**src/rtl/seg_scan_display_if.sv**
```systemverilog
// Debug-word display bus: two 32-bit words, page/freeze controls,
// segment and digit-enable outputs.
interface seg_scan_display_if #(
  parameter int NUM_DIGITS = 8
);
  logic [31:0]           ValueA;
  logic [31:0]           ValueB;
  logic [1:0]            Page;
  logic                  Freeze;
  logic [6:0]            out7;
  logic [NUM_DIGITS-1:0] en_out;
  logic                  FrameStart;

  modport master (
    output ValueA, ValueB, Page, Freeze,
    input  out7, en_out, FrameStart
  );

  modport slave (
    input  ValueA, ValueB, Page, Freeze,
    output out7, en_out, FrameStart
  );
endinterface

```
**src/rtl/seg_scan_display.sv**
```systemverilog
// Time-multiplexed hex scan display for two debug words.
// Optional SEG_LZB_EN: per-group leading-zero blanking.
module seg_scan_display #(
  parameter int NUM_DIGITS   = 8,
  parameter int REFRESH_DIV  = 100000,
  parameter int BLANK_CYCLES = 1000,
  parameter bit ACTIVE_LOW   = 1'b1
) (
  input logic          Clk,
  input logic          Reset,
  seg_scan_display_if.slave bus
);

  localparam int H  = NUM_DIGITS / 2;
  localparam int IW = $clog2(NUM_DIGITS);
  localparam int PW = $clog2(REFRESH_DIV);

  logic [PW-1:0]         presc;
  logic [IW-1:0]         idx;
  logic [31:0]           sha;
  logic [31:0]           shb;
  logic [1:0]            page_q;
  logic                  fs_q;
  logic [6:0]            seg_q;
  logic [NUM_DIGITS-1:0] en_q;

  logic                  tick;
  logic                  snap;
  logic                  grp_b;
  logic                  show;
  logic [2:0]            n_sel;
  logic [2:0]            off_nib;
  logic [2:0]            win_sel;
  logic [31:0]           word;
  logic [3:0]            nib;
  logic [6:0]            seg_on;
  logic [6:0]            seg_d;
  logic [NUM_DIGITS-1:0] en_on;
  logic [NUM_DIGITS-1:0] en_d;

  function automatic logic [6:0] glyph(input logic [3:0] v);
    logic [6:0] g;
    unique case (v)
      4'h0: g = 7'b1111110;
      4'h1: g = 7'b0110000;
      4'h2: g = 7'b1101101;
      4'h3: g = 7'b1111001;
      4'h4: g = 7'b0110011;
      4'h5: g = 7'b1011011;
      4'h6: g = 7'b1011111;
      4'h7: g = 7'b1110000;
      4'h8: g = 7'b1111111;
      4'h9: g = 7'b1111011;
      4'hA: g = 7'b1110111;
      4'hB: g = 7'b0011111;
      4'hC: g = 7'b1001110;
      4'hD: g = 7'b0111101;
      4'hE: g = 7'b1001111;
      4'hF: g = 7'b1000111;
    endcase
    return g;
  endfunction

  always_comb begin
    tick    = presc == PW'(REFRESH_DIV - 1);
    snap    = tick && (idx == IW'(NUM_DIGITS - 1))
              && !bus.Freeze;
    grp_b   = idx < IW'(H);
    word    = grp_b ? shb : sha;
    n_sel   = grp_b ? 3'(idx) : 3'(idx - IW'(H));
    // Window offset in nibbles; wraps mod 8 nibbles (32 bits).
    off_nib = 3'(32'(page_q) * H);
    win_sel = n_sel + off_nib;
    nib     = word[{win_sel, 2'b00} +: 4];
`ifdef SEG_LZB_EN
    show = n_sel == 3'd0;
    for (int k = 0; k < H; k++) begin
      if (3'(k) >= n_sel &&
          word[{3'(k) + off_nib, 2'b00} +: 4] != 4'h0)
        show = 1'b1;
    end
`else
    show = 1'b1;
`endif
    seg_on = show ? glyph(nib) : 7'b0;
    en_on  = (presc < PW'(BLANK_CYCLES))
             ? '0
             : (NUM_DIGITS'(1) << idx);
    seg_d  = ACTIVE_LOW ? ~seg_on : seg_on;
    en_d   = ACTIVE_LOW ? ~en_on : en_on;
  end

  always_ff @(posedge Clk) begin
    if (Reset) begin
      presc  <= '0;
      idx    <= '0;
      sha    <= '0;
      shb    <= '0;
      page_q <= '0;
      fs_q   <= 1'b0;
      seg_q  <= ACTIVE_LOW ? '1 : '0;
      en_q   <= ACTIVE_LOW ? '1 : '0;
    end else begin
      presc <= tick ? '0 : presc + 1'b1;
      if (tick)
        idx <= (idx == IW'(NUM_DIGITS - 1))
               ? '0 : idx + 1'b1;
      fs_q <= snap;
      if (snap) begin
        sha    <= bus.ValueA;
        shb    <= bus.ValueB;
        page_q <= bus.Page;
      end
      seg_q <= seg_d;
      en_q  <= en_d;
    end
  end

  assign bus.out7       = seg_q;
  assign bus.en_out     = en_q;
  assign bus.FrameStart = fs_q;

endmodule

```
**src/flat_wrapper.sv**
```systemverilog
// flat-port wrapper written by rule: the top's interface ports become plain ports
module seg_scan_display_flat 
#(
  parameter int NUM_DIGITS   = 8,
  parameter int REFRESH_DIV  = 100000,
  parameter int BLANK_CYCLES = 1000,
  parameter bit ACTIVE_LOW   = 1'b1
)
  (Clk, Reset, bus_ValueA, bus_ValueB, bus_Page, bus_Freeze, bus_out7, bus_en_out, bus_FrameStart);
  seg_scan_display_if #(.NUM_DIGITS(NUM_DIGITS)) bus_i ();
  input logic Clk;
  input logic Reset;
  input wire logic [$bits(bus_i.ValueA)-1:0] bus_ValueA;
  input wire logic [$bits(bus_i.ValueB)-1:0] bus_ValueB;
  input wire logic [$bits(bus_i.Page)-1:0] bus_Page;
  input wire logic [$bits(bus_i.Freeze)-1:0] bus_Freeze;
  output wire logic [$bits(bus_i.out7)-1:0] bus_out7;
  output wire logic [$bits(bus_i.en_out)-1:0] bus_en_out;
  output wire logic [$bits(bus_i.FrameStart)-1:0] bus_FrameStart;
  assign bus_i.ValueA = bus_ValueA;
  assign bus_i.ValueB = bus_ValueB;
  assign bus_i.Page = bus_Page;
  assign bus_i.Freeze = bus_Freeze;
  assign bus_out7 = bus_i.out7;
  assign bus_en_out = bus_i.en_out;
  assign bus_FrameStart = bus_i.FrameStart;
  seg_scan_display #(.NUM_DIGITS(NUM_DIGITS), .REFRESH_DIV(REFRESH_DIV), .BLANK_CYCLES(BLANK_CYCLES), .ACTIVE_LOW(ACTIVE_LOW)) u_core (.Clk(Clk), .Reset(Reset), .bus(bus_i));
endmodule
```
**config.mk**
```make
export PLATFORM = ihp-sg13g2
export DESIGN_NAME = seg_scan_display_flat
export DESIGN_NICKNAME = d
export VERILOG_FILES = /design/src/rtl/seg_scan_display_if.sv /design/src/rtl/seg_scan_display.sv /design/src/flat_wrapper.sv
export SDC_FILE = /design/constraint.sdc
export NUM_CORES = 1
export LEC_CHECK = 0
export BUFFER_PORTS_ARGS = -buffer_cell sg13g2_buf_2
export CORE_MARGIN = 20
export CORE_UTILIZATION = 54
export CTS_CLUSTER_SIZE = 8
export DETAILED_ROUTE_END_ITERATION = 8
export MAX_ROUTING_LAYER = Metal4
export PLACE_DENSITY_LB_ADDON = 0.1
export SLEW_MARGIN = 40
export SYNTH_ARGS = -nofsm -noshare
export SYNTH_HDL_FRONTEND = slang
export SYNTH_SLANG_ARGS = --single-unit
```
**constraint.sdc**
```tcl
create_clock -name Clk -period 4 [get_ports Clk]
set_input_delay 0.2 -clock Clk [delete_from_list [all_inputs] [get_ports Clk]]
set_output_delay 0.2 -clock Clk [all_outputs]
set_load 0.02 [all_outputs]
```
**ihp-sg13g2_excerpts/config.mk**
```make
# Excerpt of ihp-sg13g2/config.mk
# The design's config.mk overrides what is set with ?=.
export DONT_USE_CELLS += \
sg13g2_lgcp_1 \
sg13g2_sighold \
sg13g2_slgcp_1 \
sg13g2_dfrbp_2
export MIN_ROUTING_LAYER    ?= Metal2
export MAX_ROUTING_LAYER    ?= Metal5
```
**ihp-sg13g2_excerpts/tech.lef**
```lef
# Excerpt of ihp-sg13g2/lef/sg13g2_tech.lef
LAYER Metal2
  TYPE ROUTING ;
  DIRECTION VERTICAL ;
  PITCH 0.48 ;
  WIDTH 0.20 ;
END Metal2
LAYER Metal3
  TYPE ROUTING ;
  DIRECTION HORIZONTAL ;
  PITCH 0.42 ;
  WIDTH 0.20 ;
END Metal3
LAYER Metal4
  TYPE ROUTING ;
  DIRECTION VERTICAL ;
  PITCH 0.48 ;
  WIDTH 0.20 ;
END Metal4
LAYER Metal5
  TYPE ROUTING ;
  DIRECTION HORIZONTAL ;
  PITCH 0.42 ;
  WIDTH 0.20 ;
END Metal5
# Excerpt of ihp-sg13g2/lef/sg13g2_stdcell.lef
SITE CoreSite
  CLASS CORE ;
  SIZE 0.48 BY 3.78 ;
END CoreSite
```
**ihp-sg13g2_excerpts/setRC.tcl**
```tcl
# Excerpt of ihp-sg13g2/setRC.tcl
# Resistance in kohm and capacitance in pF, per um of wire. Final timing uses extracted values instead.
set_layer_rc -layer Metal2 -resistance 2.53519E-03 -capacitance 1.69121E-04
set_layer_rc -layer Metal3 -resistance 1.54329E-03 -capacitance 1.82832E-04
set_layer_rc -layer Metal4 -resistance 6.31424E-04 -capacitance 1.66454E-04
set_layer_rc -layer Metal5 -resistance 6.84051E-04 -capacitance 8.57431E-05
set_wire_rc -signal -resistance 2.07259E-03 -capacitance 1.73072E-04
set_wire_rc -clock -resistance 2.48603E-03 -capacitance 1.44812E-04
```
**ihp-sg13g2_excerpts/cells.lib**
```liberty
/* Excerpt of the cell library that the flow read, with its values unchanged. It holds, for a
   selection of cell families, the type with the most instances after synthesis (run 1). It also
   covers part of the worst setup path after layout (run 1). Some of that path's arcs have their
   delay table, with only the index points near the path's slews and loads. Other cells, attributes
   and tables are omitted. */
/* ihp-sg13g2/lib/sg13g2_stdcell_typ_1p20V_25C.lib */
library (sg13g2_stdcell_typ_1p20V_25C) {
  delay_model : table_lookup;
  capacitive_load_unit (1,pf);
  leakage_power_unit : "1pW";
  time_unit : "1ns";
  voltage_unit : "1V";
  nom_temperature : 25;
  nom_voltage : 1.2;
  operating_conditions (sg13g2_stdcell_typ_1p20V_25C) {
    process : 1;
    temperature : 25;
    voltage : 1.2;
  }
  lu_table_template (TIMING_DELAY_7x7ds1) {
    variable_1 : input_net_transition;
    variable_2 : total_output_net_capacitance;
  }
  cell (sg13g2_a21oi_1) {
    area : 9.072;
    cell_leakage_power : 114.477;
    pin (Y) {
      direction : "output";
      function : "!((A1*A2)+B1)";
      max_capacitance : 0.3;
    }
    pin (A1) {
      direction : "input";
      capacitance : 0.00301392;
    }
    pin (A2) {
      direction : "input";
      capacitance : 0.00304949;
    }
    pin (B1) {
      direction : "input";
      capacitance : 0.00287829;
    }
  }
  cell (sg13g2_a21oi_2) {
    area : 14.5152;
    pin (Y) {
      direction : "output";
      function : "!((A1*A2)+B1)";
      max_capacitance : 0.6;
      timing () {
        related_pin : "A1";
        timing_sense : negative_unate;
        timing_type : combinational;
        cell_rise (TIMING_DELAY_7x7ds1) {
          index_1 ("0.0186, 0.0966, 0.174");
          index_2 ("0.001, 0.0468");
          values ( \
            "0.0426892, 0.17852", \
            "0.0672979, 0.210893", \
            "0.0802396, 0.238021" \
          );
        }
      }
    }
    pin (A1) {
      direction : "input";
      capacitance : 0.00581304;
    }
    pin (A2) {
      direction : "input";
      capacitance : 0.00608028;
    }
    pin (B1) {
      direction : "input";
      capacitance : 0.00564011;
    }
  }
  cell (sg13g2_and2_1) {
    area : 9.072;
    pin (X) {
      direction : "output";
      function : "(A*B)";
      max_capacitance : 0.3;
      timing () {
        related_pin : "B";
        timing_sense : positive_unate;
        timing_type : combinational;
        cell_rise (TIMING_DELAY_7x7ds1) {
          index_1 ("0.0186, 0.0966, 0.174");
          index_2 ("0.001, 0.0234");
          values ( \
            "0.0708644, 0.139707", \
            "0.101782, 0.171414", \
            "0.12286, 0.19369" \
          );
        }
      }
    }
    pin (A) {
      direction : "input";
      capacitance : 0.00254256;
    }
    pin (B) {
      direction : "input";
      capacitance : 0.00253612;
    }
  }
  cell (sg13g2_buf_1) {
    area : 7.2576;
    pin (X) {
      direction : "output";
      function : "A";
      max_capacitance : 0.3;
      timing () {
        related_pin : "A";
        timing_sense : positive_unate;
        timing_type : combinational;
        cell_rise (TIMING_DELAY_7x7ds1) {
          index_1 ("0.174, 0.3294");
          index_2 ("0.039, 0.0648");
          values ( \
            "0.214343, 0.286279", \
            "0.246186, 0.317797" \
          );
        }
      }
    }
    pin (A) {
      direction : "input";
      capacitance : 0.00226339;
    }
  }
  cell (sg13g2_dfrbpq_1) {
    area : 48.9888;
    cell_leakage_power : 510.516;
    pin (Q) {
      direction : "output";
      function : "IQ";
      max_capacitance : 0.3;
      timing () {
        related_pin : "CLK";
        timing_sense : non_unate;
        timing_type : rising_edge;
        cell_rise (TIMING_DELAY_7x7ds1) {
          index_1 ("0.0186, 0.0966, 0.174");
          index_2 ("0.0234, 0.039, 0.0648");
          values ( \
            "0.221556, 0.264872, 0.336742", \
            "0.259702, 0.303134, 0.374646", \
            "0.28525, 0.328671, 0.400172" \
          );
        }
      }
    }
    pin (CLK) {
      direction : "input";
      capacitance : 0.00276968;
    }
    pin (D) {
      direction : "input";
      capacitance : 0.00141962;
    }
    pin (RESET_B) {
      direction : "input";
      capacitance : 0.00508666;
    }
    ff (IQ,IQN) {
      clear : "RESET_B'";
      clocked_on : "CLK";
      next_state : "D";
    }
  }
  cell (sg13g2_mux2_1) {
    area : 18.144;
    cell_leakage_power : 246.339;
    pin (X) {
      direction : "output";
      function : "(!S*A0)+(S*A1)";
      max_capacitance : 0.3;
    }
    pin (A0) {
      direction : "input";
      capacitance : 0.00278055;
    }
    pin (A1) {
      direction : "input";
      capacitance : 0.00288461;
    }
    pin (S) {
      direction : "input";
      capacitance : 0.00505031;
    }
  }
  cell (sg13g2_nand2_2) {
    area : 10.8864;
    cell_leakage_power : 160.595;
    pin (Y) {
      direction : "output";
      function : "!(A*B)";
      max_capacitance : 0.6;
      timing () {
        related_pin : "B";
        timing_sense : negative_unate;
        timing_type : combinational;
        cell_fall (TIMING_DELAY_7x7ds1) {
          index_1 ("0.174, 0.3294");
          index_2 ("0.001, 0.0468, 0.078");
          values ( \
            "0.0707263, 0.201703, 0.271956", \
            "0.0874377, 0.253501, 0.332187" \
          );
        }
      }
    }
    pin (A) {
      direction : "input";
      capacitance : 0.00559162;
    }
    pin (B) {
      direction : "input";
      capacitance : 0.00571313;
    }
  }
  cell (sg13g2_nor2_1) {
    area : 7.2576;
    cell_leakage_power : 82.9235;
    pin (Y) {
      direction : "output";
      function : "!(A+B)";
      max_capacitance : 0.3;
    }
    pin (A) {
      direction : "input";
      capacitance : 0.00304068;
    }
    pin (B) {
      direction : "input";
      capacitance : 0.00291906;
    }
  }
  cell (sg13g2_nor3_2) {
    area : 16.3296;
    pin (Y) {
      direction : "output";
      function : "!(A+B+C)";
      max_capacitance : 0.6;
      timing () {
        related_pin : "C";
        timing_sense : negative_unate;
        timing_type : combinational;
        cell_rise (TIMING_DELAY_7x7ds1) {
          index_1 ("0.0186, 0.0966");
          index_2 ("0.001, 0.0468, 0.078");
          values ( \
            "0.0462979, 0.253526, 0.390759", \
            "0.0695274, 0.282839, 0.420789" \
          );
        }
      }
    }
    pin (A) {
      direction : "input";
      capacitance : 0.00575969;
    }
    pin (B) {
      direction : "input";
      capacitance : 0.0057518;
    }
    pin (C) {
      direction : "input";
      capacitance : 0.00557185;
    }
  }
}
```
==> Cells and area after synthesis (run 1), for the excerpt's cell types <==
{ "synth_cells_by_type": {"columns": ["lib_cell", "n", "total_area_um2"], "rows": [
  ["dfrbpq_1", 101, 4947.9],
  ["nand2_2", 90, 979.8],
  ["a21oi_1", 41, 372.0],
  ["a21oi_2", 40, 580.6],
  ["nor2_1", 29, 210.5],
  ["mux2_1", 16, 290.3],
  ["and2_1", 14, 127.0],
  ["buf_1", 14, 101.6],
  ["nor3_2", 2, 32.7],
  ["types not in the excerpt (24)", 186, 2285.9],
  ["all cells", 533, 9928.2]
]} }

==> Slew, load and delay along the final worst setup path (run 1) <==
With extracted wires. A load is pins plus wire; the timer also models wire resistance, so a delay can differ from the table's value at that load.
{ "layout_launch": {"path_kind": "reg-to-reg", "launch_clk_at_ns": 0.3369} }
{ "layout_arcs": {"columns": ["lib_cell", "arc", "edges", "wire_delay_in_ns", "input_slew_ns", "load_cap_pF", "cell_delay_ns", "out_arrival_ns"], "rows": [
  ["dfrbpq_1", "CLK->Q", "rise->rise", 0.0000, 0.0361, 0.0242, 0.2320, 0.5688],
  ["and4_1", "B->X", "rise->rise", 0.0004, 0.1040, 0.0093, 0.1903, 0.7595],
  ["and2_1", "B->X", "rise->rise", 0.0001, 0.0614, 0.0216, 0.1513, 0.9108],
  ["and4_1", "B->X", "rise->rise", 0.0003, 0.0978, 0.0288, 0.2563, 1.1675],
  ["nand2_2", "A->Y", "rise->fall", 0.0007, 0.1351, 0.0162, 0.0986, 1.2668],
  ["nor3_2", "C->Y", "fall->rise", 0.0001, 0.0756, 0.0325, 0.2083, 1.4752],
  ["buf_1", "A->X", "rise->rise", 0.0007, 0.2329, 0.0438, 0.2392, 1.7151],
  ["buf_1", "A->X", "rise->rise", 0.0012, 0.1842, 0.0491, 0.2443, 1.9606],
  ["buf_1", "A->X", "rise->rise", 0.0006, 0.2049, 0.0540, 0.2622, 2.2234],
  ["nand2_2", "B->Y", "rise->fall", 0.0004, 0.2247, 0.0074, 0.0961, 2.3198],
  ["a21oi_2", "A1->Y", "fall->rise", 0.0001, 0.0564, 0.0036, 0.0624, 2.3823]
]} }
{ "layout_path_end": {"t_arrival_ns": 2.3823, "required_time_ns": 4.2110, "setup_slack_ns": 1.8287} }

==> impl_results.html, run 1 <==
<table>
<tr><th>Metric</th><th>Value</th></tr>
<tr><th colspan="2">Critical path</th></tr>
<tr><td>Worst path cell trace</td><td>and4_1 &gt; and2_1 &gt; and4_1 &gt; nand2_2 &gt; nor3_2 &gt; buf_1 &gt; buf_1 &gt; buf_1 &gt; nand2_2 &gt; a21oi_2</td></tr>
<tr><td>Critical path peak fanout</td><td>8</td></tr>
<tr><td>R2r setup slk</td><td>1.83 ns</td></tr>
<tr><td>Launch instance of the worst register-to-register path</td><td>u_core.presc[0]$_SDFF_PP0_</td></tr>
<tr><td>Gate family responsible for the most delay along the worst path</td><td>simple AND/OR/NAND/NOR gates</td></tr>
<tr><td>Critical Path Stages</td><td>10</td></tr>
<tr><td>Worst Reg2Reg Path Length in Cells</td><td>10</td></tr>
<tr><td>Worst EP arrival</td><td>2.38 ns</td></tr>
<tr><td>CP max stage delay</td><td>0.26 ns</td></tr>
<tr><td>Worst setup path class</td><td>reg2reg</td></tr>
<tr><td>CP Buf/Inv Count</td><td>3</td></tr>
<tr><td>Worst flop-to-flop path endpoint</td><td>u_core.shb[13]$_SDFFE_PP0P_</td></tr>
<tr><td>Worst path slowest cell</td><td>sg13g2_and4_1</td></tr>
<tr><td>Worst EP required</td><td>4.21 ns</td></tr>
<tr><td>Capturing element type of the critical path</td><td>register</td></tr>
<tr><td>Kind of launch point of the worst setup path</td><td>register</td></tr>
<tr><td>Most repeated library cell on the critical path</td><td>sg13g2_buf_1</td></tr>
<tr><th colspan="2">CTS</th></tr>
<tr><td>Clock tree from TritonCTS</td><td>built</td></tr>
<tr><td>Post-CTS Setup Inserts</td><td>0</td></tr>
<tr><td>Clock-pin slew on the worst setup and hold paths</td><td>0.04 ns</td></tr>
<tr><td>Later-pin clock latency in the skew report</td><td>0.34 ns</td></tr>
<tr><td>Root Driver</td><td>sg13g2_buf_4</td></tr>
<tr><td>Clock H-tree levels</td><td>4</td></tr>
<tr><td>Total number of clock tree sinks</td><td>101</td></tr>
<tr><td>TritonCTS buffer count</td><td>17</td></tr>
<tr><td>Maximum buffer depth of the clock tree</td><td>2</td></tr>
<tr><th colspan="2">Placement</th></tr>
<tr><td>Count of buffers from port buffering</td><td>83</td></tr>
<tr><td>Placed insts</td><td>715</td></tr>
<tr><td>Pre-CTS setup slack</td><td>1.84 ns</td></tr>
<tr><td>Half-perimeter wire length of the detailed placement result</td><td>13500 µm</td></tr>
<tr><td>Final weighted congestion in routability-driven placement</td><td>0.636</td></tr>
<tr><th colspan="2">Cells and area</th></tr>
<tr><td>Number of non-filler instances in the completed layout</td><td>748</td></tr>
<tr><td>Syn-to-layout area delta</td><td>16.2%</td></tr>
<tr><td>Diodes inserted</td><td>0</td></tr>
<tr><td>Proportion of layout cells with a drive suffix above 1</td><td>31.0%</td></tr>
<tr><td>Post-layout net count</td><td>808</td></tr>
<tr><th colspan="2">STA</th></tr>
<tr><td>Maximum clock rate</td><td>0.461 GHz</td></tr>
<tr><td>Worst-margin pin slew</td><td>0.368 ns</td></tr>
<tr><td>Unrepaired setup endpoints after global routing</td><td>false</td></tr>
<tr><td>Crit path setup slack, layout</td><td>1.83 ns</td></tr>
<tr><td>Worst Hold Slack</td><td>0.0254 ns</td></tr>
<tr><td>Final clock period utilization by the worst path</td><td>54.3%</td></tr>
<tr><td>Max-fanout violation count</td><td>1</td></tr>
<tr><td>Max-slew headroom at the worst pin</td><td>85.3%</td></tr>
<tr><td>Final hold violations</td><td>0</td></tr>
<tr><td>Post-layout minimum cycle time</td><td>2.17 ns</td></tr>
<tr><td>Clock Skew</td><td>0.00269 ns</td></tr>
<tr><td>Number of slew-limit violations in the final report</td><td>0</td></tr>
<tr><td>Summed negative setup slack over all endpoints</td><td>0 ns</td></tr>
<tr><td>Number of endpoints failing setup at the final stage</td><td>0</td></tr>
<tr><th colspan="2">Synth</th></tr>
<tr><td>Share of synthesized area occupied by flip-flops and latches</td><td>49.8%</td></tr>
<tr><td>Biggest area contributors in the synthesized netlist</td><td>sg13g2_dfrbpq_1 (50%), sg13g2_nand2_2 (9.9%), sg13g2_a21oi_2 (5.8%), sg13g2_nand2_1 (4.4%), sg13g2_a21oi_1 (3.7%)</td></tr>
<tr><td>Cell type with the highest aggregate area in the netlist</td><td>sg13g2_dfrbpq_1</td></tr>
<tr><td>Syn Area/Cell</td><td>18.6 µm²</td></tr>
<tr><td>Library cell with the highest instance count after synthesis</td><td>sg13g2_dfrbpq_1</td></tr>
<tr><td>Post-synthesis instance area</td><td>0.00993 mm²</td></tr>
<tr><td>Post-Synthesis Cells</td><td>533</td></tr>
<tr><td>List of most frequent post-synthesis cells</td><td>sg13g2_dfrbpq_1 (101), sg13g2_nand2_2 (90), sg13g2_nand2_1 (60)</td></tr>
<tr><td>Most frequently used flop master after synthesis</td><td>sg13g2_dfrbpq_1</td></tr>
<tr><td>Synthesis Warnings</td><td>1</td></tr>
<tr><td>Count of different cell masters after synthesis</td><td>33</td></tr>
<tr><td>Flop and latch count out of synthesis</td><td>101</td></tr>
<tr><td>Portion of synthesized cell area occupied by the leading cell type</td><td>49.8%</td></tr>
<tr><th colspan="2">Status</th></tr>
<tr><td>Status</td><td>finished with violations</td></tr>
<tr><td>Failing checks</td><td>max-fanout violations</td></tr>
<tr><th colspan="2">Global route</th></tr>
<tr><td>Maximum number of pins on one net before global-route repair</td><td>17</td></tr>
<tr><td>Wire length of the first global-routing pass</td><td>26900 µm</td></tr>
<tr><td>Number of antenna violations at the first check in global routing</td><td>0</td></tr>
<tr><td>Overall global routing resource usage</td><td>10.6%</td></tr>
<tr><td>Congestion Overflow GR</td><td>0</td></tr>
<tr><td>Vias in the first global route</td><td>4270</td></tr>
<tr><th colspan="2">Floorplanning</th></tr>
<tr><td>Width of the die</td><td>176 µm</td></tr>
<tr><td>Die ar.</td><td>0.0308 mm²</td></tr>
<tr><td>Number of top-level pins</td><td>85</td></tr>
<tr><td>Area of the core</td><td>0.0179 mm²</td></tr>
<tr><td>Die outline height</td><td>176 µm</td></tr>
<tr><td>Number of well taps</td><td>0</td></tr>
<tr><td>Initial Utilization</td><td>55.4%</td></tr>
<tr><td>Site Rows</td><td>35</td></tr>
<tr><th colspan="2">Min path</th></tr>
<tr><td>Hold Path Origin</td><td>bus_ValueB[14]</td></tr>
<tr><td>Endpoint, Worst Hold</td><td>u_core.shb[14]$_SDFFE_PP0P_</td></tr>
<tr><td>Classification of the worst-slack hold path</td><td>in2reg</td></tr>
<tr><td>Cell depth of the worst min-delay path</td><td>3</td></tr>
<tr><th colspan="2">Detailed routing</th></tr>
<tr><td>Antenna-violating nets left</td><td>0</td></tr>
<tr><td>Total Wirelength</td><td>16800 µm</td></tr>
<tr><td>Via count of the routed design</td><td>3895</td></tr>
<tr><td>Wire per inst</td><td>22.4 µm</td></tr>
<tr><td>Length of the first detailed-routing pass in iterations</td><td>4</td></tr>
<tr><td>Initial detailed-routing violation count</td><td>114</td></tr>
<tr><td>Average via count per standard cell</td><td>5.21</td></tr>
<tr><td>Post-route DRC violation count</td><td>0</td></tr>
<tr><th colspan="2">Pwr</th></tr>
<tr><td>Final Power</td><td>1.98 mW</td></tr>
<tr><td>Internal power component</td><td>1.69 mW</td></tr>
<tr><td>Sw Ratio</td><td>14.5%</td></tr>
<tr><td>IR drop worst, VDD</td><td>3.28 mV</td></tr>
<tr><td>Combinational Power Share</td><td>3.0%</td></tr>
<tr><td>Lkg Pwr</td><td>447 nW</td></tr>
<tr><td>Pwr Density</td><td>171 mW/mm²</td></tr>
<tr><td>Clock Power Share</td><td>28.3%</td></tr>
<tr><td>Sequential share of power</td><td>68.7%</td></tr>
<tr><td>Switching pwr</td><td>0.286 mW</td></tr>
<tr><th colspan="2">Run</th></tr>
<tr><td>Number of max-cap violations</td><td>0</td></tr>
</table>
## per-layer routing
layer / global-route usage [%] / vias up / wire length (µm)
Metal4: 0 / 0 / 181
Metal5: - / - / 0
Metal3: 11.6 / 43 / 7130
Metal2: 19.7 / 1671 / 9460
Metal1: - / 2181 / -
## through the flow
step	utilization, %	area, µm²
finish	64.4	11500
CTS	64.1	11500
global placement	61.4	11000
floorplan	-	10700
global route	64.4	11500
detailed placement	61.4	11000
## worst reg2reg max path, stage delays in order, from the launching register on
cell and delay, ns:
sg13g2_dfrbpq_1 0.23, sg13g2_and4_1 0.19, sg13g2_and2_1 0.15, sg13g2_and4_1 0.26, sg13g2_nand2_2 0.10, sg13g2_nor3_2 0.21
sg13g2_buf_1 0.24, sg13g2_buf_1 0.25, sg13g2_buf_1 0.26, sg13g2_nand2_2 0.10, sg13g2_a21oi_2 0.06
## cell usage in the layout (no fill, tap or decap), drive strengths merged, types with 4 or more instances in the layout
cell,Yosys,final
dfrbpq,101,101
nand2,150,150
nor2b,7,7
o21ai,7,7
mux4,6,6
a21oi,81,81
nand4,4,4
a22oi,6,6
nor2,29,29
a221oi,6,6
a21o,5,5
and2,14,14
inv,9,20
nand3,5,5
mux2,16,16
xnor2,11,11
xor2,10,10
nor4,5,5
nand2b,4,4
buf,43,142
dlygate4sd3,0,5
tiehi,1,101
## state kept, by name (all words and copies together) (netlist names)
name,flops
u_core.idx,3
u_core.bus.FrameStart,1
u_core.page_q,1
u_core.sha,32
u_core.shb,32
u_core.bus.en_out,8
u_core.presc,17
u_core.bus.out7,7
## power by group through the flow
stage	Clock, mW	Sequential [mW]	Combinational (mW)
5_1_grt	0.607	1.36	0.0665
6_report	0.560	1.36	0.0599
4_1_cts	0.576	1.36	0.0565
2_1_floorplan	0	1.37	0.0221
3_5_place_dp	0	1.37	0.0556
3_3_place_gp	0	1.37	0.0549
## how the worst max path moves through the flow
stage | from | endpoint | slack, ns
after CTS | u_core.presc[0]$_SDFF_PP0_ | u_core.shb[13]$_SDFFE_PP0P_ | 1.81
after global routing | u_core.presc[0]$_SDFF_PP0_ | u_core.sha[13]$_SDFFE_PP0P_ | 1.64
after floorplan | u_core.presc[0]$_SDFF_PP0_ | u_core.sha[28]$_SDFFE_PP0P_ | 2.55
after global placement | u_core.presc[0]$_SDFF_PP0_ | u_core.shb[5]$_SDFFE_PP0P_ | 1.87
final | u_core.presc[0]$_SDFF_PP0_ | u_core.shb[13]$_SDFFE_PP0P_ | 1.83
after detailed placement | u_core.presc[0]$_SDFF_PP0_ | u_core.shb[5]$_SDFFE_PP0P_ | 1.84
## cells by family after synthesis
| logic type | synth area share, % |
|---|---|
| xor+xnor | 3.07 |
| flops | 49.8 |
| buf+inv | 7.62 |
| mux | 5.23 |
| compound gates | 12.4 |
| other cells | 0.0731 |
| simple gates | 21.8 |
## final cells by class
cell class                      count  area (µm²)
Fill cell                         921        6370
Clock buffer                       17         392
Clock inverter                     11        59.9
Inverter                            9        49.0
Sequential cell                   101        4950
Multi-Input combinational cell    379        4220
Tie cell                          101         733
Timing Repair Buffer              130        1140
## timing repair
item                                    in CTS  in global routing
hold buffers                                 1                  4
gates resized for setup                      0                  0
endpoints found under the setup margin       0                  0
hold endpoints to repair                     1                  4
No activity file was read; power rests on OpenSTA's default activity.
==> inputs of run 2 (changes only) <==
==> constraint.sdc (replaced) <==
create_clock -name Clk -period 2 [get_ports Clk]
set_input_delay 0.1 -clock Clk [delete_from_list [all_inputs] [get_ports Clk]]
set_output_delay 0.1 -clock Clk [all_outputs]
set_load 0.02 [all_outputs]
==> run 2 against run 1 <==
The run still ends with max-fanout violations unresolved. Final cell count is 11% higher. Largest cell class unchanged. Non-clock buffer count is 79 higher. Worst setup slack worse by 1.6 ns. Utilization is 6.6 points higher. Clock-buffer cell count stayed put. Combinational power grew to 3.3 times the previous value. First-iteration DRC count is 110% higher. Register-to-register slack worse by 1.6 ns. Sequential share of layout area is 4.0 points lower. Global-route usage is 0.84 points higher. Via count is 9.4% higher. Critical path depth is 1 lower.
==> impl_results.html, run 2 (same netlist as run 1, synthesis figures left out) <==
<table>
<tr><th>Metric</th><th>Value</th></tr>
<tr><th colspan="2">Min path</th></tr>
<tr><td>Classification of the worst-slack hold path</td><td>in2reg</td></tr>
<tr><th colspan="2">Cells and area</th></tr>
<tr><td>Registers with the most flip-flops</td><td>u_core.sha (32), u_core.shb (32), u_core.presc (17)</td></tr>
<tr><td>Syn-to-layout area delta</td><td>28.2%</td></tr>
<tr><td>Multi-input gate area in the final layout</td><td>0.00422 mm² (unchanged)</td></tr>
<tr><td>Final standard cell area without fillers</td><td>0.0127 mm² (+10%)</td></tr>
<tr><td>Proportion of layout cells with a drive suffix above 1</td><td>29.6% (-1.4 points)</td></tr>
<tr><td>Sequential cell area</td><td>0.00495 mm² (unchanged)</td></tr>
<tr><td>Diodes inserted</td><td>0 (unchanged)</td></tr>
<tr><td>Number of non-filler instances in the completed layout</td><td>827 (+11%)</td></tr>
<tr><td>Post-layout net count</td><td>887 (+9.8%)</td></tr>
<tr><td>Final Core Density</td><td>71.1% (+6.6 points)</td></tr>
<tr><td>Number of filler instances in the final layout</td><td>801 (-13%)</td></tr>
<tr><td>Commonest cells after routing, fill and taps aside</td><td>sg13g2_dfrbpq_1 (101), sg13g2_tiehi (101), sg13g2_buf_2 (92)</td></tr>
<tr><th colspan="2">CTS</th></tr>
<tr><td>Total number of clock tree sinks</td><td>101 (unchanged)</td></tr>
<tr><td>Cells resized by post-CTS repair</td><td>0 (unchanged)</td></tr>
<tr><td>Root Driver</td><td>sg13g2_buf_4</td></tr>
<tr><td>TritonCTS buffer count</td><td>17 (unchanged)</td></tr>
<tr><td>Clock H-tree levels</td><td>4 (unchanged)</td></tr>
<tr><td>Clock-pin slew on the worst setup and hold paths</td><td>0.04 ns (about the same)</td></tr>
<tr><td>Maximum buffer depth of the clock tree</td><td>2 (unchanged)</td></tr>
<tr><td>Clock tree from TritonCTS</td><td>built</td></tr>
<tr><td>Later-pin clock latency in the skew report</td><td>0.34 ns (about the same)</td></tr>
<tr><th colspan="2">Pwr</th></tr>
<tr><td>Lkg Pwr</td><td>409 nW (-8.4%)</td></tr>
<tr><td>Pwr Density</td><td>317 mW/mm² (+85%)</td></tr>
<tr><td>IR drop worst, VDD</td><td>5.53 mV (+69%)</td></tr>
<tr><th colspan="2">Floorplanning</th></tr>
<tr><td>Number of top-level pins</td><td>85 (unchanged)</td></tr>
<tr><td>Area of the core</td><td>0.0179 mm² (unchanged)</td></tr>
<tr><td>Die ar.</td><td>0.0308 mm² (unchanged)</td></tr>
<tr><td>Site Rows</td><td>35 (unchanged)</td></tr>
<tr><td>Width of the die</td><td>176 µm (unchanged)</td></tr>
<tr><td>Initial Utilization</td><td>55.4% (unchanged)</td></tr>
<tr><td>Number of well taps</td><td>0 (unchanged)</td></tr>
<tr><td>Die outline height</td><td>176 µm (unchanged)</td></tr>
<tr><th colspan="2">Critical path</th></tr>
<tr><td>Worst EP arrival</td><td>1.99 ns (-0.39 ns)</td></tr>
<tr><td>Worst path slowest cell</td><td>sg13g2_a22oi_1</td></tr>
<tr><td>Worst setup path class</td><td>reg2reg</td></tr>
<tr><td>CP Buf/Inv Count</td><td>2 (-1)</td></tr>
<tr><td>Most repeated library cell on the critical path</td><td>sg13g2_nor2b_1</td></tr>
<tr><td>Critical path peak fanout</td><td>8 (unchanged)</td></tr>
<tr><td>Capturing element type of the critical path</td><td>register</td></tr>
<tr><td>Worst path cell trace</td><td>buf_2 &gt; nor2b_1 &gt; buf_1 &gt; a221oi_1 &gt; a21o_1 &gt; a22oi_1 &gt; nor2b_1 &gt; nor2b_1 &gt; or3_1</td></tr>
<tr><td>CP max stage delay</td><td>0.28 ns (+0.02 ns)</td></tr>
<tr><td>Worst EP required</td><td>2.23 ns (-1.98 ns)</td></tr>
<tr><td>Gate family responsible for the most delay along the worst path</td><td>simple AND/OR/NAND/NOR gates</td></tr>
<tr><td>Kind of launch point of the worst setup path</td><td>register</td></tr>
<tr><th colspan="2">Run</th></tr>
<tr><td>Number of max-cap violations</td><td>0 (unchanged)</td></tr>
<tr><th colspan="2">Detailed routing</th></tr>
<tr><td>Post-route DRC violation count</td><td>0 (unchanged)</td></tr>
<tr><td>Total Wirelength</td><td>18300 µm (+9.3%)</td></tr>
<tr><td>Via count of the routed design</td><td>4263 (+9.4%)</td></tr>
<tr><td>Average via count per standard cell</td><td>5.15 (-1.0%)</td></tr>
<tr><td>Length of the first detailed-routing pass in iterations</td><td>4 (unchanged)</td></tr>
<tr><td>Initial detailed-routing violation count</td><td>245 (+110%)</td></tr>
<tr><td>Wire per inst</td><td>22.2 µm (-1.1%)</td></tr>
<tr><td>Antenna-violating nets left</td><td>0 (unchanged)</td></tr>
<tr><th colspan="2">STA</th></tr>
<tr><td>Final hold violations</td><td>0 (unchanged)</td></tr>
<tr><td>Final clock period utilization by the worst path</td><td>88.0% (+34 points)</td></tr>
<tr><td>Post-layout minimum cycle time</td><td>1.76 ns (-0.412 ns)</td></tr>
<tr><td>Worst-margin pin slew</td><td>0.342 ns (-0.0258 ns)</td></tr>
<tr><td>Max-slew headroom at the worst pin</td><td>86.3% (+1.0 points)</td></tr>
<tr><td>Maximum clock rate</td><td>0.568 GHz (+23%)</td></tr>
<tr><td>Summed negative setup slack over all endpoints</td><td>0 ns (unchanged)</td></tr>
<tr><td>Number of slew-limit violations in the final report</td><td>0 (unchanged)</td></tr>
<tr><td>Max-fanout violation count</td><td>1 (unchanged)</td></tr>
<tr><td>Unrepaired setup endpoints after global routing</td><td>false</td></tr>
<tr><td>Clock Skew</td><td>0.00364 ns (+0.000945 ns)</td></tr>
<tr><td>Number of endpoints failing setup at the final stage</td><td>0 (unchanged)</td></tr>
<tr><td>Crit path setup slack, layout</td><td>0.241 ns (-1.59 ns)</td></tr>
<tr><th colspan="2">Placement</th></tr>
<tr><td>Half-perimeter wire length of the detailed placement result</td><td>14100 µm (+3.9%)</td></tr>
<tr><td>Pre-CTS setup slack</td><td>0.274 ns (-1.56 ns)</td></tr>
<tr><td>Final weighted congestion in routability-driven placement</td><td>0.641 (+0.82%)</td></tr>
<tr><td>Placed insts</td><td>733 (+2.5%)</td></tr>
<tr><td>Placement-stage cell area</td><td>0.0112 mm² (+1.8%)</td></tr>
<tr><td>Count of buffers from port buffering</td><td>83 (unchanged)</td></tr>
<tr><th colspan="2">Global route</th></tr>
<tr><td>Maximum number of pins on one net before global-route repair</td><td>17 (unchanged)</td></tr>
<tr><td>Congestion Overflow GR</td><td>0 (unchanged)</td></tr>
<tr><td>Wire length of the first global-routing pass</td><td>28800 µm (+7.0%)</td></tr>
<tr><td>Vias in the first global route</td><td>4479 (+4.9%)</td></tr>
<tr><td>Number of antenna violations at the first check in global routing</td><td>0 (unchanged)</td></tr>
<tr><td>Overall global routing resource usage</td><td>11.4% (+0.84 points)</td></tr>
<tr><th colspan="2">Status</th></tr>
<tr><td>Failing checks</td><td>max-fanout violations</td></tr>
<tr><td>Status</td><td>finished with violations</td></tr>
</table>
[run 2: report_power, final]
part	internal [mW]	total [mW]	switching [mW]
Sequential	2.71	2.71	0.00394
Clock	0.621	1.13	0.508
Combinational	0.114	0.195	0.0810
Total	3.44	4.04	0.593
[run 2: layer usage]
layer | wire length [µm] | global-route usage (%) | up-vias
Metal1 | - | - | 2340
Metal2 | 10500 | 22.1 | 1852
Metal3 | 7460 | 11.7 | 71
Metal4 | 379 | 0.236 | 0
Metal5 | 0 | - | -
[run 2: final timing paths]
| check | endpoint | slack [ns] | cells past startpoint | startpoint |
|---|---|---|---|---|
| max | u_core.bus.out7[4]$_SDFF_PP1_ | 0.24 | 9 | u_core.idx[1]$_SDFFE_PP0P_ |
| min | u_core.shb[20]$_SDFFE_PP0P_ | 0.1 | 5 | bus_Freeze |
| max reg2reg | u_core.bus.out7[4]$_SDFF_PP1_ | 0.24 | 9 | u_core.idx[1]$_SDFFE_PP0P_ |
| min reg2reg | u_core.shb[24]$_SDFFE_PP0P_ | 0.30 | 2 | u_core.shb[24]$_SDFFE_PP0P_ |
[run 2: final cells by class]
cell class              count  share of cell area, %
repair buffers            209                   18.3
multi-input cells         379                   33.1
flip-flops and latches    101                   38.9
inverters                   9                  0.385
clock inverters            11                  0.470
tie cells                 101                   5.76
clock buffers              17                   3.08
[run 2: worst reg2reg max path, stage delays in order (launching register included)]
cell,delay (ns)
sg13g2_dfrbpq_1,0.27
sg13g2_buf_2,0.18
sg13g2_nor2b_1,0.15
sg13g2_buf_1,0.12
sg13g2_a221oi_1,0.08
sg13g2_a21o_1,0.14
sg13g2_a22oi_1,0.28
sg13g2_nor2b_1,0.23
sg13g2_nor2b_1,0.13
sg13g2_or3_1,0.08
[run 2: repair_timing]
action | in CTS | in global routing
hold buffers | 66 | 0
hold endpoints to repair | 66 | 0
setup buffers | 0 | 0
[run 2: metrics by stage]
step,hold WS [ns],total power [mW]
after floorplan,0.199,2.79
after global placement,0.268,2.85
after detailed placement,0.269,2.85
after CTS,0.0916,4.05
after global routing,0.0803,4.15
final,0.0965,4.04
==> inputs of run 3 (changes only) <==
--- a/config.mk
+++ b/config.mk
@@ -12,6 +12,7 @@
 export DETAILED_ROUTE_END_ITERATION = 8
 export MAX_ROUTING_LAYER = Metal4
 export PLACE_DENSITY_LB_ADDON = 0.1
+export SETUP_SLACK_MARGIN = 0.3
 export SLEW_MARGIN = 40
 export SYNTH_ARGS = -nofsm -noshare
 export SYNTH_HDL_FRONTEND = slang
==> run 3 against run 2 <==
The run still ends with max-fanout violations unresolved. Via count increased by 0.33%. Clock-buffer cell count stayed put. Die area did not move. Sequential power about the same. Register-to-register slack better by 0.16 ns. Critical path depth unchanged. Sequential cell count did not move. Cell area increased by 0.73%. Worst hold slack improved by 0.023 ns. Combinational power is essentially flat. Wire length increased by 0.39%. Highest routed layer unchanged.
==> impl_results.html, run 3 (same netlist as run 1, synthesis figures left out) <==
<table>
<tr><th>Metric</th><th>Value</th></tr>
<tr><th colspan="2">Floorplanning</th></tr>
<tr><td>Site Rows</td><td>35 (unchanged)</td></tr>
<tr><td>Die outline height</td><td>176 µm (unchanged)</td></tr>
<tr><td>Width of the die</td><td>176 µm (unchanged)</td></tr>
<tr><td>Area of the core</td><td>0.0179 mm² (unchanged)</td></tr>
<tr><td>Number of well taps</td><td>0 (unchanged)</td></tr>
<tr><td>Number of top-level pins</td><td>85 (unchanged)</td></tr>
<tr><td>Initial Utilization</td><td>55.4% (unchanged)</td></tr>
<tr><td>Die ar.</td><td>0.0308 mm² (unchanged)</td></tr>
<tr><th colspan="2">Critical path</th></tr>
<tr><td>Kind of launch point of the worst setup path</td><td>register</td></tr>
<tr><td>Worst setup path class</td><td>reg2reg</td></tr>
<tr><td>Worst EP arrival</td><td>1.81 ns (-0.18 ns)</td></tr>
<tr><td>Critical path peak fanout</td><td>7 (-1)</td></tr>
<tr><td>Capturing element type of the critical path</td><td>register</td></tr>
<tr><td>Worst EP required</td><td>2.21 ns (-0.02 ns)</td></tr>
<tr><th colspan="2">STA</th></tr>
<tr><td>Clock Skew</td><td>0.00315 ns (-0.000495 ns)</td></tr>
<tr><td>Summed negative setup slack over all endpoints</td><td>0 ns (unchanged)</td></tr>
<tr><td>Maximum clock rate</td><td>0.625 GHz (+10%)</td></tr>
<tr><td>Number of slew-limit violations in the final report</td><td>0 (unchanged)</td></tr>
<tr><td>Post-layout minimum cycle time</td><td>1.60 ns (-0.160 ns)</td></tr>
<tr><td>Crit path setup slack, layout</td><td>0.400 ns (+0.160 ns)</td></tr>
<tr><td>Max-slew headroom at the worst pin</td><td>90.1% (+3.8 points)</td></tr>
<tr><td>Max-fanout violation count</td><td>1 (unchanged)</td></tr>
<tr><td>Worst-margin pin slew</td><td>0.248 ns (-0.0943 ns)</td></tr>
<tr><td>Unrepaired setup endpoints after global routing</td><td>true</td></tr>
<tr><td>Number of endpoints failing setup at the final stage</td><td>0 (unchanged)</td></tr>
<tr><td>Final hold violations</td><td>0 (unchanged)</td></tr>
<tr><td>Final clock period utilization by the worst path</td><td>80.0% (-8.0 points)</td></tr>
<tr><td>Worst Hold Slack</td><td>0.120 ns (+0.0232 ns)</td></tr>
<tr><th colspan="2">Detailed routing</th></tr>
<tr><td>Length of the first detailed-routing pass in iterations</td><td>4 (unchanged)</td></tr>
<tr><td>Wire per inst</td><td>22.2 µm (about the same)</td></tr>
<tr><td>Total Wirelength</td><td>18400 µm (+0.39%)</td></tr>
<tr><td>Average via count per standard cell</td><td>5.15 (-0.15%)</td></tr>
<tr><td>Antenna-violating nets left</td><td>0 (unchanged)</td></tr>
<tr><td>Post-route DRC violation count</td><td>0 (unchanged)</td></tr>
<tr><td>Initial detailed-routing violation count</td><td>210 (-14%)</td></tr>
<tr><td>Via count of the routed design</td><td>4277 (+0.33%)</td></tr>
<tr><th colspan="2">Global route</th></tr>
<tr><td>Vias in the first global route</td><td>4497 (+0.40%)</td></tr>
<tr><td>Congestion Overflow GR</td><td>0 (unchanged)</td></tr>
<tr><td>Overall global routing resource usage</td><td>11.4% (+0.022 points)</td></tr>
<tr><td>Wire length of the first global-routing pass</td><td>28900 µm (+0.25%)</td></tr>
<tr><td>Number of antenna violations at the first check in global routing</td><td>0 (unchanged)</td></tr>
<tr><td>Maximum number of pins on one net before global-route repair</td><td>17 (unchanged)</td></tr>
<tr><th colspan="2">Cells and area</th></tr>
<tr><td>Syn-to-layout area delta</td><td>29.1%</td></tr>
<tr><td>Most common cell after layout, fill and taps aside</td><td>sg13g2_tiehi</td></tr>
<tr><td>Diodes inserted</td><td>0 (unchanged)</td></tr>
<tr><td>Final Core Density</td><td>71.6% (+0.52 points)</td></tr>
<tr><td>Commonest cells after routing, fill and taps aside</td><td>sg13g2_tiehi (101), sg13g2_buf_2 (100), sg13g2_dfrbpq_1 (99)</td></tr>
<tr><td>Post-layout net count</td><td>891 (+0.45%)</td></tr>
<tr><td>Proportion of layout cells with a drive suffix above 1</td><td>31.6% (+2.0 points)</td></tr>
<tr><td>Registers with the most flip-flops</td><td>u_core.sha (32), u_core.shb (32), u_core.presc (17)</td></tr>
<tr><th colspan="2">Run</th></tr>
<tr><td>Number of max-cap violations</td><td>0 (unchanged)</td></tr>
<tr><th colspan="2">Pwr</th></tr>
<tr><td>Final Power</td><td>4.03 mW (-0.16%)</td></tr>
<tr><td>Pwr Density</td><td>314 mW/mm² (-0.88%)</td></tr>
<tr><td>Lkg Pwr</td><td>404 nW (-1.3%)</td></tr>
<tr><td>IR drop worst, VDD</td><td>5.66 mV (+2.2%)</td></tr>
<tr><th colspan="2">CTS</th></tr>
<tr><td>Total number of clock tree sinks</td><td>101 (unchanged)</td></tr>
<tr><td>Clock tree from TritonCTS</td><td>built</td></tr>
<tr><td>Clock-pin slew on the worst setup and hold paths</td><td>0.04 ns (about the same)</td></tr>
<tr><td>Root Driver</td><td>sg13g2_buf_4</td></tr>
<tr><td>Maximum buffer depth of the clock tree</td><td>2 (unchanged)</td></tr>
<tr><td>Clock H-tree levels</td><td>4 (unchanged)</td></tr>
<tr><td>Later-pin clock latency in the skew report</td><td>0.34 ns (about the same)</td></tr>
<tr><td>TritonCTS buffer count</td><td>17 (unchanged)</td></tr>
<tr><th colspan="2">Status</th></tr>
<tr><td>Status</td><td>finished with violations</td></tr>
<tr><td>Failing checks</td><td>max-fanout violations</td></tr>
<tr><th colspan="2">Placement</th></tr>
<tr><td>Final weighted congestion in routability-driven placement</td><td>0.641 (unchanged)</td></tr>
<tr><td>Half-perimeter wire length of the detailed placement result</td><td>14100 µm (unchanged)</td></tr>
<tr><td>Pre-CTS setup slack</td><td>0.274 ns (unchanged)</td></tr>
<tr><td>Count of buffers from port buffering</td><td>83 (unchanged)</td></tr>
<tr><th colspan="2">Min path</th></tr>
<tr><td>Classification of the worst-slack hold path</td><td>in2reg</td></tr>
</table>
run 3: area by class of cell:
class                   count  area [µm²]
tie cells                 101         733
flip-flops and latches    101        4950
inverters                   9        49.0
clock buffers              17         392
repair buffers            213        2410
clock inverters            11        59.9
fillers                   804        5090
multi-input cells         379        4230
run 3: metrics by stage:
step                std cells  area (µm²)
floorplan                 633       10700
global placement          733       11200
detailed placement        733       11200
CTS                       828       12700
global route              831       12800
finish                    831       12800
run 3: report_power, final:
group / internal, mW / switching, mW / total [mW]
sequential: 2.71 / 0.00392 / 2.71
clock: 0.621 / 0.501 / 1.12
combinational: 0.114 / 0.0804 / 0.194
total: 3.44 / 0.585 / 4.03
run 3: timing repair:
action                                 4_1_cts  5_1_grt
endpoints found under the hold margin       66        0
pin swaps                                    1        3
setup endpoints to repair                   20       72
gates resized for setup                      5       13
setup buffers                                1        3
hold buffers                                66        0
run 3: per-layer routing:
metal   GRT usage, %  routed length, µm
Metal2          22.2              10500
Metal3          11.7               7470
Metal4         0.236                447
Metal5             -                  0
run 3: worst max-delay path: stages (launching register included):
cell             delay (ns)
sg13g2_dfrbpq_1        0.23
sg13g2_buf_1           0.17
sg13g2_nor2_1          0.19
sg13g2_a221oi_1        0.13
sg13g2_a21o_1          0.13
sg13g2_a22oi_1         0.12
sg13g2_buf_1           0.15
sg13g2_nand2b_1        0.13
sg13g2_mux2_1          0.15
sg13g2_o21ai_1         0.08
run 3: worst paths after layout:
kind | startpoint | endpoint | slack [ns] | depth (start not counted)
setup / recovery | u_core.idx[0]$_SDFFE_PP0P_ | u_core.bus.out7[0]$_SDFF_PP1_ | 0.40 | 9
hold / removal | bus_Freeze | u_core.shb[2]$_SDFFE_PP0P_ | 0.12 | 5
setup reg to reg | u_core.idx[0]$_SDFFE_PP0P_ | u_core.bus.out7[0]$_SDFF_PP1_ | 0.40 | 9
hold reg to reg | u_core.presc[0]$_SDFF_PP0_ | u_core.presc[0]$_SDFF_PP0_ | 0.29 | 1
